`config.mk`:
```
export PLATFORM = ihp-sg13g2
export DESIGN_NAME = fetch_stall_ctrl
export DESIGN_NICKNAME = d
export VERILOG_FILES = /design/src/rtl/fetch_stall_ctrl_pkg.sv /design/src/rtl/fetch_stall_ctrl_ifid_reg.sv /design/src/rtl/fetch_stall_ctrl.sv
export SDC_FILE = /design/constraint.sdc
export NUM_CORES = 1
export LEC_CHECK = 0
export CAP_MARGIN = 20
export CORE_MARGIN = 24
export CORE_UTILIZATION = 30
export DETAILED_ROUTE_END_ITERATION = 8
export DONT_BUFFER_PORTS = 1
export SETUP_SLACK_MARGIN = 0.2
export SLEW_MARGIN = 10
export SYNTH_ARGS = -nofsm -noshare
export SYNTH_HDL_FRONTEND = slang
export SYNTH_SLANG_ARGS = --single-unit
```
`constraint.sdc`:
```
create_clock -name Clk -period 1.47 [get_ports Clk]
set_input_delay 0.147 -clock Clk [delete_from_list [all_inputs] [get_ports Clk]]
set_output_delay 0.147 -clock Clk [all_outputs]
set_load 0.02 [all_outputs]
```
`src/rtl/fetch_stall_ctrl_pkg.sv`:
```
// Shared pipeline definitions: NOP encoding, PC step and the fetch FSM state encoding.
package fetch_stall_ctrl_pkg;

    localparam logic [31:0] NOP    = 32'h0000_0000;
    localparam int          PC_INC = 4;

    typedef enum logic {
        RUN   = 1'b0,
        STALL = 1'b1
    } stateT;

endpackage

```
`src/rtl/fetch_stall_ctrl_ifid_reg.sv`:
```
// Generic pipeline register with load enable, synchronous flush and a valid bit.
module ifid_reg #(
    parameter int              DATA_W    = 64,
    parameter logic [DATA_W-1:0] FLUSH_VAL = '0
) (
    input  logic              clk,
    input  logic              rstN,
    input  logic              load,
    input  logic              flush,
    input  logic [DATA_W-1:0] dIn,
    output logic [DATA_W-1:0] dOut,
    output logic              validOut
);

    // Flush wins over load so a redirect always leaves a bubble behind it.
    always_ff @(posedge clk or negedge rstN) begin
        if (!rstN) begin
            dOut     <= FLUSH_VAL;
            validOut <= 1'b0;
        end else if (flush) begin
            dOut     <= FLUSH_VAL;
            validOut <= 1'b0;
        end else if (load) begin
            dOut     <= dIn;
            validOut <= 1'b1;
        end
    end

endmodule

```
`src/rtl/fetch_stall_ctrl.sv`:
```
// Fetch stage: PC register, IF/ID register, load-use stall handling, redirects and stall statistics.
module fetch_stall_ctrl
    import fetch_stall_ctrl_pkg::*;
#(
    parameter int                ADDR_W   = 32,
    parameter logic [ADDR_W-1:0] PC_RESET = '0,
    parameter int                CNT_W    = 16
) (
    input  logic              Clk,
    input  logic              Reset_n,
    input  logic              PCWrite,
    input  logic              IFIDWrite,
    input  logic              BranchTaken,
    input  logic [ADDR_W-1:0] BranchTarget,
    input  logic              Jump,
    input  logic [ADDR_W-1:0] JumpTarget,
    input  logic [31:0]       Instruction,
    output logic [ADDR_W-1:0] PC,
    output logic [31:0]       IFID_Instruction,
    output logic [ADDR_W-1:0] IFID_PCPlus4,
    output logic              IFID_Valid,
    output logic              Stalled,
    output logic [CNT_W-1:0]  StallCount,
    output logic              ProtocolErr
);

    logic              redirect;
    logic [ADDR_W-1:0] redirectTarget;
    logic [ADDR_W-1:0] pcPlus4;
    logic              stallCycle;
    stateT             state;

    assign redirect       = BranchTaken | Jump;
    assign redirectTarget = BranchTaken ? BranchTarget : JumpTarget;
    assign pcPlus4        = PC + ADDR_W'(PC_INC);
    assign stallCycle     = !PCWrite && !redirect;
    assign Stalled        = (state == STALL);

    // A redirect overrides any stall request from the hazard unit.
    always_ff @(posedge Clk or negedge Reset_n) begin
        if (!Reset_n) begin
            PC <= PC_RESET;
        end else if (redirect) begin
            PC <= redirectTarget;
        end else if (PCWrite) begin
            PC <= pcPlus4;
        end
    end

    ifid_reg #(
        .DATA_W   (32 + ADDR_W),
        .FLUSH_VAL({NOP, {ADDR_W{1'b0}}})
    ) uIfid (
        .clk     (Clk),
        .rstN    (Reset_n),
        .load    (IFIDWrite),
        .flush   (redirect),
        .dIn     ({Instruction, pcPlus4}),
        .dOut    ({IFID_Instruction, IFID_PCPlus4}),
        .validOut(IFID_Valid)
    );

    // Mismatched write enables are still obeyed, but remembered until reset.
    always_ff @(posedge Clk or negedge Reset_n) begin
        if (!Reset_n) begin
            state       <= RUN;
            StallCount  <= '0;
            ProtocolErr <= 1'b0;
        end else begin
            case (state)
                RUN:     if (stallCycle) state <= STALL;
                STALL:   if (!stallCycle) state <= RUN;
                default: state <= RUN;
            endcase
            if (stallCycle && (StallCount != {CNT_W{1'b1}})) begin
                StallCount <= StallCount + 1'b1;
            end
            if (!redirect && (PCWrite != IFIDWrite)) begin
                ProtocolErr <= 1'b1;
            end
        end
    end

endmodule

```
After elaboration in Yosys (flattened, before gate mapping)

Index checks and enable logic that the tools add are counted.

Flip-flop bits (word level): 115
Output and inout port bits: 115
Word-level logic and storage cells: 26

$add $sub $neg: 2
Equality and inequality tests: 2
Muxes and demuxes: 8
Bitwise operators: 1
Reduce and logical (&&, ||, !) cells: 7

Operators by type and width:

| cell                                          | number |
|---|---|
| 2-to-1 mux 64 bit                             | 2 |
| 2-to-1 mux 32 bit                             | 3 |
| adder 32 x 3 -> 32 bit, second input constant | 1 |
| adder 16 x 1 -> 16 bit, second input constant | 1 |
| != test 16 bit, second input constant         | 1 |
| nonzero test 2 bit                            | 2 |
| logical AND 1 bit                             | 3 |
| 2-to-1 mux 1 bit                              | 3 |
| zero test 1 bit                               | 2 |
| != test 1 bit                                 | 1 |
| OR 1 bit                                      | 1 |

Logic depth before layout (Yosys ltp)

Gate-level depths: netlist of the first run.

Depth after elaboration: 4
Depth in mapped cells: 10

Hierarchy

Synthesis of the first run repeated with hierarchy kept, for this count alone.

Cells, all modules: 709
Area total of the unflattened synthesis: 11736.6 µm²

Modules (own cells, without submodules):

| module           | times used | cells an instance | area each (µm²) |
|---|---|---|---|
| fetch_stall_ctrl | 1          | 429               | 6151.9 |
| ifid_reg         | 1          | 280               | 5584.7 |

Least setup slack after synthesis of the first run

Ideal clock, no wire load.

Kind: reg2reg
From: register PC[12]
To: register uIfid.dOut[29]
Library setup time: 0.128 ns
Data arrival time: 1.213 ns
Data required time: 1.342 ns
Path slack: 0.129 ns
Cell stages (with the launch flop): 8
Clock period less this slack: 1.341 ns
Cells stage by stage: dfrbpq_1 -> buf_8 -> nand4_1 -> or4_1 -> buf_4 -> nor4_2 -> xnor2_1 -> a21oi_1

Word-level cells in the longest chain between the ends: 3

RTL lines:

| element                  | line                            | RTL |
|---|---|---|
| start: declaration       | fetch_stall_ctrl.sv:18          | `output logic [ADDR_W-1:0] PC,` |
| start signal: assignment | fetch_stall_ctrl.sv:44          | `PC <= redirectTarget;` |
| start signal: assignment | fetch_stall_ctrl.sv:46          | `PC <= pcPlus4;` |
| adder 32 x 3 -> 32 bit   | fetch_stall_ctrl.sv:35          | `assign pcPlus4 = PC + ADDR_W'(PC_INC);` |
| 2-to-1 mux 64 bit        | fetch_stall_ctrl_ifid_reg.sv:23 | `end else if (load) begin` |
| 2-to-1 mux 64 bit        | fetch_stall_ctrl_ifid_reg.sv:20 | `end else if (flush) begin` |
| end signal: assignment   | fetch_stall_ctrl_ifid_reg.sv:24 | `dOut <= dIn;` |
| end: declaration         | fetch_stall_ctrl_ifid_reg.sv:11 | `output logic [DATA_W-1:0] dOut,` |

Every way passes these cells. The select of a mux whose other input is x is not followed.
A chain may end at the register's enable or synchronous reset.

Final worst setup path of the first run

From: register PC[5]
To: register PC[17]

Word-level cells in the longest chain between the ends: 3

RTL lines:

| element                | line                   | RTL |
|---|---|---|
| adder 32 x 3 -> 32 bit | fetch_stall_ctrl.sv:35 |  |
| 2-to-1 mux 32 bit      | fetch_stall_ctrl.sv:45 | `end else if (PCWrite) begin` |
| 2-to-1 mux 32 bit      | fetch_stall_ctrl.sv:43 | `end else if (redirect) begin` |

Every way passes these cells. The select of a mux whose other input is x is not followed.

==> run metrics, run 1 <==
outcome finished with violations; failing checks negative hold slack, max-fanout violations; final hold violation count 139; pins over their fanout limit 1; drt pass-1 iters 4; area occupied by multi-input gates 4960 sq um; TritonCTS clock tree done; kind of start point of the critical path flip-flop; routed vias 6023; Tot Pwr 0.0102 W; full die area 58200 sq um; number of sinks on the clock net 115; tap cell instance count 0; pin count of the biggest net entering global routing 112; hpwl dp 24.3 mm; nets@finish 1024; RSZ-0062 raised after global routing yes; initial antenna violation count 0; synthesized cell area 11200 sq um; number of top-level pins 217; FF/Latch Area 5650 sq um; layout overhead on the synthesized area 33.4%; total CTS buffers 49; setup violation total in the final timing report 0; Final Routed Wirelength 34.9 mm; die extent in x 241 microns; clock latency reported for the late side of the worst-skew pair 0.37 ns; critical path type flip-flop to flip-flop; element type at the critical path end flip-flop; Slew Limit Headroom 0.887; number of global-route vias before repair 5983; number of maximum-capacitance violations 0; setup TNS 0 ns; Clock Tree Buf Depth 3; max frequency 771 MHz; global-route usage over all layers 0.0777; clock slew seen by the registers of the worst setup and hold paths 0.02 ns; slew at the pin closest to its max-slew limit 0.282 ns; arrival time of data at the critical path endpoint 1.54 ns; iteration-0 DRC count of the detailed router 415; effective utilization at floorplan 0.307; average instance area after synthesis 15.6 sq um; worst vdd rail ir drop 0.00869 V; summed area of non-filler cells in the final layout 15000 sq um; post-detailed-route DRC marker count 0; max-slew violation count 0; unique cell type count in the Yosys netlist 32; number of flip-flops and latches in the synthesized netlist 115; core box area 36500 sq um; non-filler instance count after layout 934; CTS hold repair buffers 108; sequential fraction of the synthesis area 0.503; share of the clock period used by the worst path 0.883; number of nets with antenna violations after detailed routing 0; Rows 50; Die Y 241 microns; synthesized netlist cell count 719; required time reported for the critical path endpoint 1.71 ns; diode insertion count for antenna repair 0; Vias/cell 6.45; first-pass GRT wire length 49.5 mm; count of synthesis-stage warnings from yosys 1; post-layout minimum cycle time 1.30 ns; fill cell count 2221; IO buf count 0; Hold Slack -0.118 ns; DR WL/cell 37.4 microns; syn nets 821; placed instance area 11300 sq um; gp weighted congestion 0.597; ratio of cells with drive above 1 in the final layout 0.0974; core utilization of the finished layout 0.410; worst-path maximum fanout 5; maximum level of the CTS H-tree 5; worst clock skew 0.00930 ns; leak pwr 1450 nW; worst min-delay path class input port to flip-flop; Post-Place Cells 739; total congestion overflow after global routing 0; pwr dens 684 nW/um^2; clock root buffer master sg13g2_buf_8
==> cells by family (layout without fill, tap and decap cells) <==
family | after synthesis | in the layout | synth area share
compound gates | 215 | 215 | 0.180
xor+xnor | 40 | 40 | 0.0518
buf+inv | 92 | 307 | 0.0607
flops | 115 | 115 | 0.503
mux | 1 | 1 | 0.00162
simple gates | 256 | 256 | 0.203
==> timing repair <==
action,CTS,global route
endpoints found under the setup margin,27,36
setup buffers,6,18
hold endpoints to repair,85,20
pin swaps,9,30
gates resized for setup,2,14
gates cloned,0,0
==> where the power goes <==
group	switching (W)	internal, W
logic	0.000508	0.000412
registers	0.000198	0.00454
clock network	0.00132	0.00325
==> worst paths after layout <==
| path | cells past startpoint | startpoint | endpoint | slack [ns] |
|---|---|---|---|---|
| worst min-delay path | 1 | IFIDWrite | uIfid.dOut[10]$_DFFE_PN0P_ | -0.12 |
| min in group asynchronous | 0 | Reset_n | uIfid.dOut[6]$_DFFE_PN0P_ | -0.08 |
| worst min register to register | 2 | PC[8]$_DFFE_PN0P_ | PC[8]$_DFFE_PN0P_ | 0.34 |
| worst max-delay path | 8 | PC[5]$_DFFE_PN0P_ | PC[17]$_DFFE_PN0P_ | 0.17 |
| worst max register to register | 8 | PC[5]$_DFFE_PN0P_ | PC[17]$_DFFE_PN0P_ | 0.17 |
| max in group asynchronous | 1 | Reset_n | uIfid.dOut[39]$_DFFE_PN0P_ | 1.03 |
==> area by class of cell <==
type                       instances  area share
sequential                       115       0.378
multi-input combinational        512       0.332
timing repair buffer             209       0.172
clock buffer                      50       0.101
inverter                          35      0.0127
clock inverter                    13     0.00473
==> worst max-delay path, stage by stage (launching register included) <==
cell and delay (ns):
sg13g2_dfrbpq_2 0.19, sg13g2_nand4_1 0.16, sg13g2_buf_1 0.10, sg13g2_buf_2 0.09, sg13g2_or3_2 0.22, sg13g2_nor4_2 0.10, sg13g2_buf_2 0.13, sg13g2_a21o_1 0.11
sg13g2_a22oi_1 0.07
==> placed cells by master (no fill, tap or decap), types with 6 or more instances in the layout <==
| cell type | count |
|---|---|
| sg13g2_dlygate4sd3_1 | 108 |
| sg13g2_dfrbpq_1 | 107 |
| sg13g2_nand2_1 | 106 |
| sg13g2_a21oi_1 | 103 |
| sg13g2_o21ai_1 | 90 |
| sg13g2_buf_1 | 89 |
| sg13g2_inv_1 | 48 |
| sg13g2_buf_8 | 35 |
| sg13g2_xnor2_1 | 34 |
| sg13g2_nor2_1 | 32 |
| sg13g2_nor3_1 | 17 |
| sg13g2_nand4_1 | 16 |
| sg13g2_buf_16 | 16 |
| sg13g2_nand3_1 | 15 |
| sg13g2_nand2b_1 | 12 |
| sg13g2_and2_1 | 9 |
| sg13g2_a22oi_1 | 9 |
| sg13g2_dfrbpq_2 | 8 |
| sg13g2_nor3_2 | 8 |
| sg13g2_a21o_1 | 8 |
| sg13g2_nor4_2 | 7 |
| sg13g2_and3_1 | 7 |
| sg13g2_nor2b_1 | 7 |
| sg13g2_buf_2 | 7 |
| sg13g2_xor2_1 | 6 |
==> metrics by stage <==
stage / hold WS [ns] / worst slack, ns
3_3_place_gp: 0.251 / 0.169
6_report: -0.118 / 0.172
4_1_cts: -0.0868 / 0.201
3_5_place_dp: 0.251 / 0.137
5_1_grt: -0.0784 / 0.0906
2_1_floorplan: 0.244 / 0.196
==> layer usage <==
layer | wire (microns) | up-vias | global-route usage
Metal5 | 5 | - | 0
Metal4 | 730 | 2 | 0.00172
Metal3 | 16200 | 136 | 0.128
Metal2 | 18000 | 2910 | 0.187
Metal1 | - | 2975 | -
==> flip-flops by register name (all words and copies together) (netlist names) <==
signal	cells
uIfid.validOut	1
uIfid.dOut	64
PC	32
StallCount	16
Stalled	1
ProtocolErr	1
==> Yosys cell counts <==
cell type,count,share of area
sg13g2_buf_1,48,0.031
sg13g2_a22oi_1,9,0.0087
sg13g2_nor3_2,2,0.0029
sg13g2_nand4_1,16,0.016
sg13g2_nor4_1,3,0.0029
sg13g2_or3_1,4,0.0045
sg13g2_nor4_2,6,0.012
sg13g2_o21ai_1,90,0.073
sg13g2_nor2_1,32,0.021
sg13g2_or4_1,4,0.0052
sg13g2_nand2b_1,12,0.0097
sg13g2_a221oi_1,4,0.0052
sg13g2_xor2_1,6,0.0078
sg13g2_xnor2_1,34,0.044
sg13g2_or2_1,5,0.0040
sg13g2_buf_4,3,0.0039
sg13g2_nor2_2,1,0.00097
sg13g2_mux2_1,1,0.0016
sg13g2_dfrbpq_1,115,0.50
sg13g2_buf_8,3,0.0063
sg13g2_and4_1,3,0.0039
sg13g2_nand2_1,106,0.069
sg13g2_buf_2,3,0.0024
sg13g2_nand3_1,15,0.012
sg13g2_nand2_2,1,0.00097
sg13g2_nor3_1,23,0.019
sg13g2_a21o_1,8,0.0091
sg13g2_a21oi_1,104,0.084
sg13g2_inv_1,35,0.017
sg13g2_nor2b_1,7,0.0057
sg13g2_and2_1,9,0.0073
sg13g2_and3_1,7,0.0079
Power figures use the tool's default switching activity.
==> inputs of run 2 (changes only) <==
- CTS_BUF_LIST: unset -> sg13g2_buf_4
==> run 2 against run 1 <==
  * The run still ends with negative hold slack, max-fanout violations unresolved
  * Sequential share of layout area is 0.69 points higher
  * Routed wire length is 3.2% higher
  * Combinational power is 9.9% higher
  * Critical path depth is 2 lower
  * Sequential power hardly changed
  * Non-clock buffer count is 34 higher
  * Design area is 1.8% lower
  * Critical endpoint is now PC[20]$_DFFE_PN0P_
  * Largest cell class unchanged
  * Highest routed layer unchanged
==> run metrics, run 2 (synthesis gave the netlist of run 1 again) <==
outcome finished with violations (unchanged); failing checks negative hold slack, max-fanout violations (unchanged); clock slew seen by the registers of the worst setup and hold paths 0.04 ns (was 0.02 ns); tap cell instance count 0 (unchanged); non-filler instance count after layout 968 (was 934); ratio of cells with drive above 1 in the final layout 0.101 (was 0.0974); initial antenna violation count 0 (unchanged); slowest cell on the critical path sg13g2_or4_2 (was sg13g2_or3_2); total congestion overflow after global routing 0 (unchanged); max frequency 781 MHz (was 771 MHz); Final Routed Wirelength 36.1 mm (was 34.9 mm); total CTS buffers 49 (unchanged); worst-path maximum fanout 8 (was 5); nets@finish 1058 (was 1024); maximum level of the CTS H-tree 5 (unchanged); setup violation total in the final timing report 0 (unchanged); leading registers by flop count uIfid.dOut (64), PC (32), StallCount (16) (unchanged); number of global-route vias before repair 6140 (was 5983); number of maximum-capacitance violations 0 (unchanged); Metal3 usage 0.133 (was 0.128); core box area 36500 sq um (unchanged); setup TNS 0 ns (unchanged); post-layout minimum cycle time 1.28 ns (was 1.30 ns); full die area 58200 sq um (unchanged); WP buf/inv 1 (was 3); drt pass-1 iters 4 (unchanged); TritonCTS clock tree done (unchanged); placed instance area 11300 sq um (unchanged); fill cell count 2244 (was 2221); kind of cell with the highest combined delay on the critical path simple AND/OR/NAND/NOR gates (unchanged); effective utilization at floorplan 0.307 (unchanged); commonest cells after routing, fill and taps aside sg13g2_dlygate4sd3_1 (138), sg13g2_dfrbpq_1 (106), sg13g2_nand2_1 (106) (was sg13g2_dlygate4sd3_1 (108), sg13g2_dfrbpq_1 (107), sg13g2_nand2_1 (106)); flip-flop count of the largest register, all copies and words added 64 (unchanged); DR WL/cell 37.3 microns (was 37.4 microns); critical path type flip-flop to flip-flop (unchanged); Hold Slack -0.138 ns (was -0.118 ns); element type at the critical path end flip-flop (unchanged); Clock Tree Buf Depth 3 (unchanged); gp weighted congestion 0.597 (unchanged); required time reported for the critical path endpoint 1.73 ns (was 1.71 ns); die extent in x 241 microns (unchanged); pins over their fanout limit 3 (was 1); CP Cell Sequence nand4_1 -> buf_2 -> or4_2 -> or3_1 -> xor2_1 -> o21ai_1 (was nand4_1 -> buf_1 -> buf_2 -> or3_2 -> nor4_2 -> buf_2 -> a21o_1 -> a22oi_1); number of sinks on the clock net 115 (unchanged); number of top-level pins 217 (unchanged); Vias/cell 6.36 (was 6.45); summed area of non-filler cells in the final layout 14700 sq um (was 15000 sq um); global-route usage over all layers 0.0788 (was 0.0777); pwr dens 541 nW/um^2 (was 684 nW/um^2); commonest non-fill, non-tap cell in the layout sg13g2_dlygate4sd3_1 (unchanged); final hold violation count 84 (was 139); clock root buffer master sg13g2_buf_4 (was sg13g2_buf_8); iteration-0 DRC count of the detailed router 463 (was 415); diode insertion count for antenna repair 0 (unchanged); clock latency reported for the late side of the worst-skew pair 0.39 ns (was 0.37 ns); core utilization of the finished layout 0.403 (was 0.410); worst vdd rail ir drop 0.00820 V (was 0.00869 V); first-pass GRT wire length 50.1 mm (was 49.5 mm); crit-path max cell delay 0.34 ns (was 0.22 ns); worst clock skew 0.00843 ns (was 0.00930 ns); IO buf count 0 (unchanged); number of nets with antenna violations after detailed routing 0 (unchanged); post-detailed-route DRC marker count 0 (unchanged); max-slew violation count 0 (unchanged); slew at the pin closest to its max-slew limit 0.490 ns (was 0.282 ns); Metal4 Use GR 0.00172 (unchanged); leak pwr 1450 nW (about the same); pin count of the biggest net entering global routing 92 (was 112); layout overhead on the synthesized area 31.0% (was 33.4%); routed vias 6161 (was 6023); busiest metal layer after global routing Metal2 (unchanged); hpwl dp 24.3 mm (unchanged); share of the clock period used by the worst path 0.871 (was 0.883); Rows 50 (unchanged); kind of start point of the critical path flip-flop (unchanged); Post-Place Cells 739 (unchanged); Metal2 Resource Use GR 0.186 (was 0.187); Die Y 241 microns (unchanged); worst min-delay path class input port to flip-flop (unchanged); Slew Limit Headroom 0.804 (was 0.887); arrival time of data at the critical path endpoint 1.54 ns (about the same); Most flops, register uIfid.dOut (unchanged); RSZ-0062 raised after global routing yes (unchanged)
[run 2: routing by layer]
| layer | vias to the layer above | routed length (microns) |
|---|---|---|
| Metal3 | 137 | 17100 |
| Metal4 | 4 | 893 |
| Metal1 | 3045 | - |
| Metal2 | 2975 | 18100 |
| Metal5 | - | 24 |
[run 2: final timing paths]
path                                     from                          to  slack (ns)  depth (start not counted)
setup / recovery           PC[13]$_DFFE_PN0P_          PC[20]$_DFFE_PN0P_        0.19                          6
min in group asynchronous             Reset_n          PC[15]$_DFFE_PN0P_       -0.11                          0
hold reg to reg             PC[5]$_DFFE_PN0P_           PC[5]$_DFFE_PN0P_        0.32                          2
hold / removal                      IFIDWrite  uIfid.dOut[10]$_DFFE_PN0P_       -0.14                          1
max in group asynchronous             Reset_n  uIfid.dOut[36]$_DFFE_PN0P_        0.66                          3
setup reg to reg           PC[13]$_DFFE_PN0P_          PC[20]$_DFFE_PN0P_        0.19                          6
[run 2: through the flow]
stage                     worst slack, ns  hold WS, ns  power, W
after floorplan                     0.196        0.244   0.00525
after global placement              0.169        0.251   0.00547
after detailed placement            0.137        0.251   0.00547
after CTS                           0.191       -0.118   0.00793
after global routing                0.110       -0.104   0.00828
final                               0.189       -0.138   0.00795
[run 2: power breakdown]
part | total, W | internal [W] | switching [W]
Clock | 0.00221 | 0.00124 | 0.000966
Combinational | 0.00101 | 0.000469 | 0.000545
Sequential | 0.00472 | 0.00452 | 0.000199
Total | 0.00795 | 0.00623 | 0.00171
[run 2: area by class of cell]
| cell class | count | area, sq um | share of cell area |
|---|---|---|---|
| Clock buffer | 49 | 711 | 0.0484 |
| Clock inverter | 14 | 76.2 | 0.00519 |
| Inverter | 35 | 191 | 0.0130 |
| Multi-Input combinational cell | 512 | 4970 | 0.338 |
| Sequential cell | 115 | 5650 | 0.385 |
| Timing Repair Buffer | 243 | 3090 | 0.211 |
[run 2: what timing repair did]
action | 4_1_cts | 5_1_grt
endpoints found under the setup margin | 26 | 39
gates resized for setup | 3 | 22
setup buffers | 10 | 12
pin swaps | 10 | 30
cloned | 0 | 0
hold buffers | 134 | 6
endpoints found under the hold margin | 116 | 41
==> inputs of run 3 (changes only) <==
- CTS_BUF_LIST: sg13g2_buf_4 -> sg13g2_buf_4 sg13g2_buf_8
==> run 3 against run 2 <==
  * The flow still finishes with violations (negative hold slack, max-fanout violations)
  * Hold slack better by 0.086 ns
  * Clock skew hardly changed
  * Sequential share of layout area is 2.3 points higher
  * Power is 16% higher
  * Utilization is 2.3 points lower
  * Sequential power hardly changed
  * Maximum frequency is 0.69% lower
  * Largest power group unchanged
==> run metrics, run 3 (synthesis gave the netlist of run 1 again) <==
outcome finished with violations (unchanged); failing checks negative hold slack, max-fanout violations (unchanged); leak pwr 1500 nW (was 1450 nW); clock slew seen by the registers of the worst setup and hold paths 0.02 ns (was 0.04 ns); diode insertion count for antenna repair 0 (unchanged); leading registers by flop count uIfid.dOut (64), PC (32), StallCount (16) (unchanged); clock root buffer master sg13g2_buf_8 (was sg13g2_buf_4); maximum level of the CTS H-tree 5 (unchanged); slew at the pin closest to its max-slew limit 0.305 ns (was 0.490 ns); worst-path maximum fanout 5 (was 8); total CTS buffers 49 (unchanged); worst reg2reg path startpoint PC[19]$_DFFE_PN0P_ (was PC[13]$_DFFE_PN0P_); layout overhead on the synthesized area 23.5% (was 31.0%); Vias/cell 6.48 (was 6.36); Slew Limit Headroom 0.878 (was 0.804); register-to-register path setup slack 0.18 ns (was 0.19 ns); Final Routed Wirelength 33.6 mm (was 36.1 mm); number of sinks on the clock net 115 (unchanged); number of maximum-capacitance violations 0 (unchanged); setup violation total in the final timing report 0 (unchanged); RSZ-0062 raised after global routing yes (unchanged); Hold Slack -0.0518 ns (was -0.138 ns); worst-case hold path end point uIfid.dOut[10]$_DFFE_PN0P_ (unchanged); Die Y 241 microns (unchanged); worst vdd rail ir drop 0.0109 V (was 0.00820 V); ratio of cells with drive above 1 in the final layout 0.103 (was 0.101); pin count of the biggest net entering global routing 116 (was 92); global-route usage over all layers 0.0745 (was 0.0788); hpwl dp 24.3 mm (unchanged); TritonCTS clock tree done (unchanged); die extent in x 241 microns (unchanged); gp weighted congestion 0.597 (unchanged); commonest non-fill, non-tap cell in the layout sg13g2_dfrbpq_1 (was sg13g2_dlygate4sd3_1); setup TNS 0 ns (unchanged); drt pass-1 iters 5 (was 4); routed vias 5738 (was 6161); max-slew violation count 0 (unchanged); effective utilization at floorplan 0.307 (unchanged); number of global-route vias before repair 5767 (was 6140); worst min-delay path class input port to flip-flop (unchanged); worst hold stages 1 (unchanged); post-layout minimum cycle time 1.29 ns (was 1.28 ns); number of nets with antenna violations after detailed routing 0 (unchanged); full die area 58200 sq um (unchanged); initial antenna violation count 0 (unchanged); nets@finish 975 (was 1058); Clock Tree Buf Depth 3 (unchanged); iteration-0 DRC count of the detailed router 397 (was 463); commonest cells after routing, fill and taps aside sg13g2_dfrbpq_1 (107), sg13g2_nand2_1 (106), sg13g2_a21oi_1 (103) (was sg13g2_dlygate4sd3_1 (138), sg13g2_dfrbpq_1 (106), sg13g2_nand2_1 (106)); kind of start point of the critical path flip-flop (unchanged); Hold Path Origin IFIDWrite (unchanged); core utilization of the finished layout 0.380 (was 0.403); tap cell instance count 0 (unchanged); DR WL/cell 37.9 microns (was 37.3 microns); critical path type flip-flop to flip-flop (unchanged); clock latency reported for the late side of the worst-skew pair 0.30 ns (was 0.39 ns); CP Cell Sequence nand4_1 -> buf_2 -> or4_1 -> nor4_2 -> nand3_1 -> and3_1 (was nand4_1 -> buf_2 -> or4_2 -> or3_1 -> xor2_1 -> o21ai_1); IO buf count 0 (unchanged); required time reported for the critical path endpoint 1.65 ns (was 1.73 ns); arrival time of data at the critical path endpoint 1.47 ns (was 1.54 ns); first-pass GRT wire length 47.3 mm (was 50.1 mm); total congestion overflow after global routing 0 (unchanged); non-filler instance count after layout 885 (was 968); number of top-level pins 217 (unchanged); slowest cell on the critical path sg13g2_or4_1 (was sg13g2_or4_2); final hold violation count 75 (was 84); post-detailed-route DRC marker count 0 (unchanged); core box area 36500 sq um (unchanged); pwr dens 665 nW/um^2 (was 541 nW/um^2); crit-path max cell delay 0.26 ns (was 0.34 ns); element type at the critical path end flip-flop (unchanged); Post-Place Cells 739 (unchanged); worst clock skew 0.00795 ns (was 0.00843 ns); share of the clock period used by the worst path 0.877 (was 0.871); fill cell count 2285 (was 2244); Worst R2R Path Depth 6 (unchanged); Most flops, register uIfid.dOut (unchanged); destination of the worst register-to-register timing path PC[31]$_DFFE_PN0P_ (was PC[20]$_DFFE_PN0P_); Rows 50 (unchanged); max frequency 776 MHz (was 781 MHz); flip-flop count of the largest register, all copies and words added 64 (unchanged); pins over their fanout limit 1 (was 3)
## run 3: report_power, final
group          switching, W  total, W  internal (W)
sequential         0.000199   0.00473       0.00454
clock               0.00118   0.00365       0.00246
combinational      0.000492  0.000826      0.000335
## run 3: worst max-delay path by stage
stage / startpoint / to / slack, ns / depth (start not counted)
final: PC[19]$_DFFE_PN0P_ / PC[31]$_DFFE_PN0P_ / 0.18 / 6
after global routing: PC[19]$_DFFE_PN0P_ / PC[30]$_DFFE_PN0P_ / 0.12 / 7
after CTS: PC[8]$_DFFE_PN0P_ / uIfid.dOut[29]$_DFFE_PN0P_ / 0.20 / 6
after detailed placement: PC[8]$_DFFE_PN0P_ / uIfid.dOut[29]$_DFFE_PN0P_ / 0.14 / 5
after global placement: PC[8]$_DFFE_PN0P_ / uIfid.dOut[29]$_DFFE_PN0P_ / 0.17 / 5
after floorplan: PC[2]$_DFFE_PN0P_ / PC[20]$_DFFE_PN0P_ / 0.20 / 7
## run 3: layout make-up
class | instances | area [sq um] | area share
clock buffers | 49 | 1160 | 0.0835
inverters | 35 | 191 | 0.0138
repair buffers | 160 | 1820 | 0.131
multi-input cells | 512 | 4950 | 0.358
clock inverters | 14 | 76.2 | 0.00551
flip-flops and latches | 115 | 5650 | 0.408
## run 3: through the flow
step | instance area [sq um] | total power (W) | hold slack (ns) | worst slack, ns
final | 13800 | 0.00921 | -0.0518 | 0.181
after global routing | 13800 | 0.00955 | 0.00363 | 0.118
after CTS | 13700 | 0.00923 | -0.0188 | 0.200
after detailed placement | 11300 | 0.00547 | 0.251 | 0.137
after global placement | 11300 | 0.00547 | 0.251 | 0.169
after floorplan | 11200 | 0.00525 | 0.244 | 0.196
## run 3: worst max-delay path: cells and delay by family (launching register included)
kind,cells,cell delay [ns]
flip-flops,1,0.19
AND/OR/NAND/NOR,5,0.87
buffers and inverters,1,0.12
## run 3: repair_timing
action | CTS | global route
pin swaps | 9 | 23
hold buffers | 63 | 1
endpoints found under the hold margin | 59 | 8
endpoints found under the setup margin | 25 | 35
gates resized for setup | 2 | 13
setup buffers | 6 | 13
## run 3: per-layer routing
metal / GRT usage / share of wire / wire, microns
Metal2: 0.173 / 0.51 / 17000
Metal3: 0.127 / 0.47 / 15900
Metal4: 0.00246 / 0.021 / 715
Metal5: 0 / 0 / 0
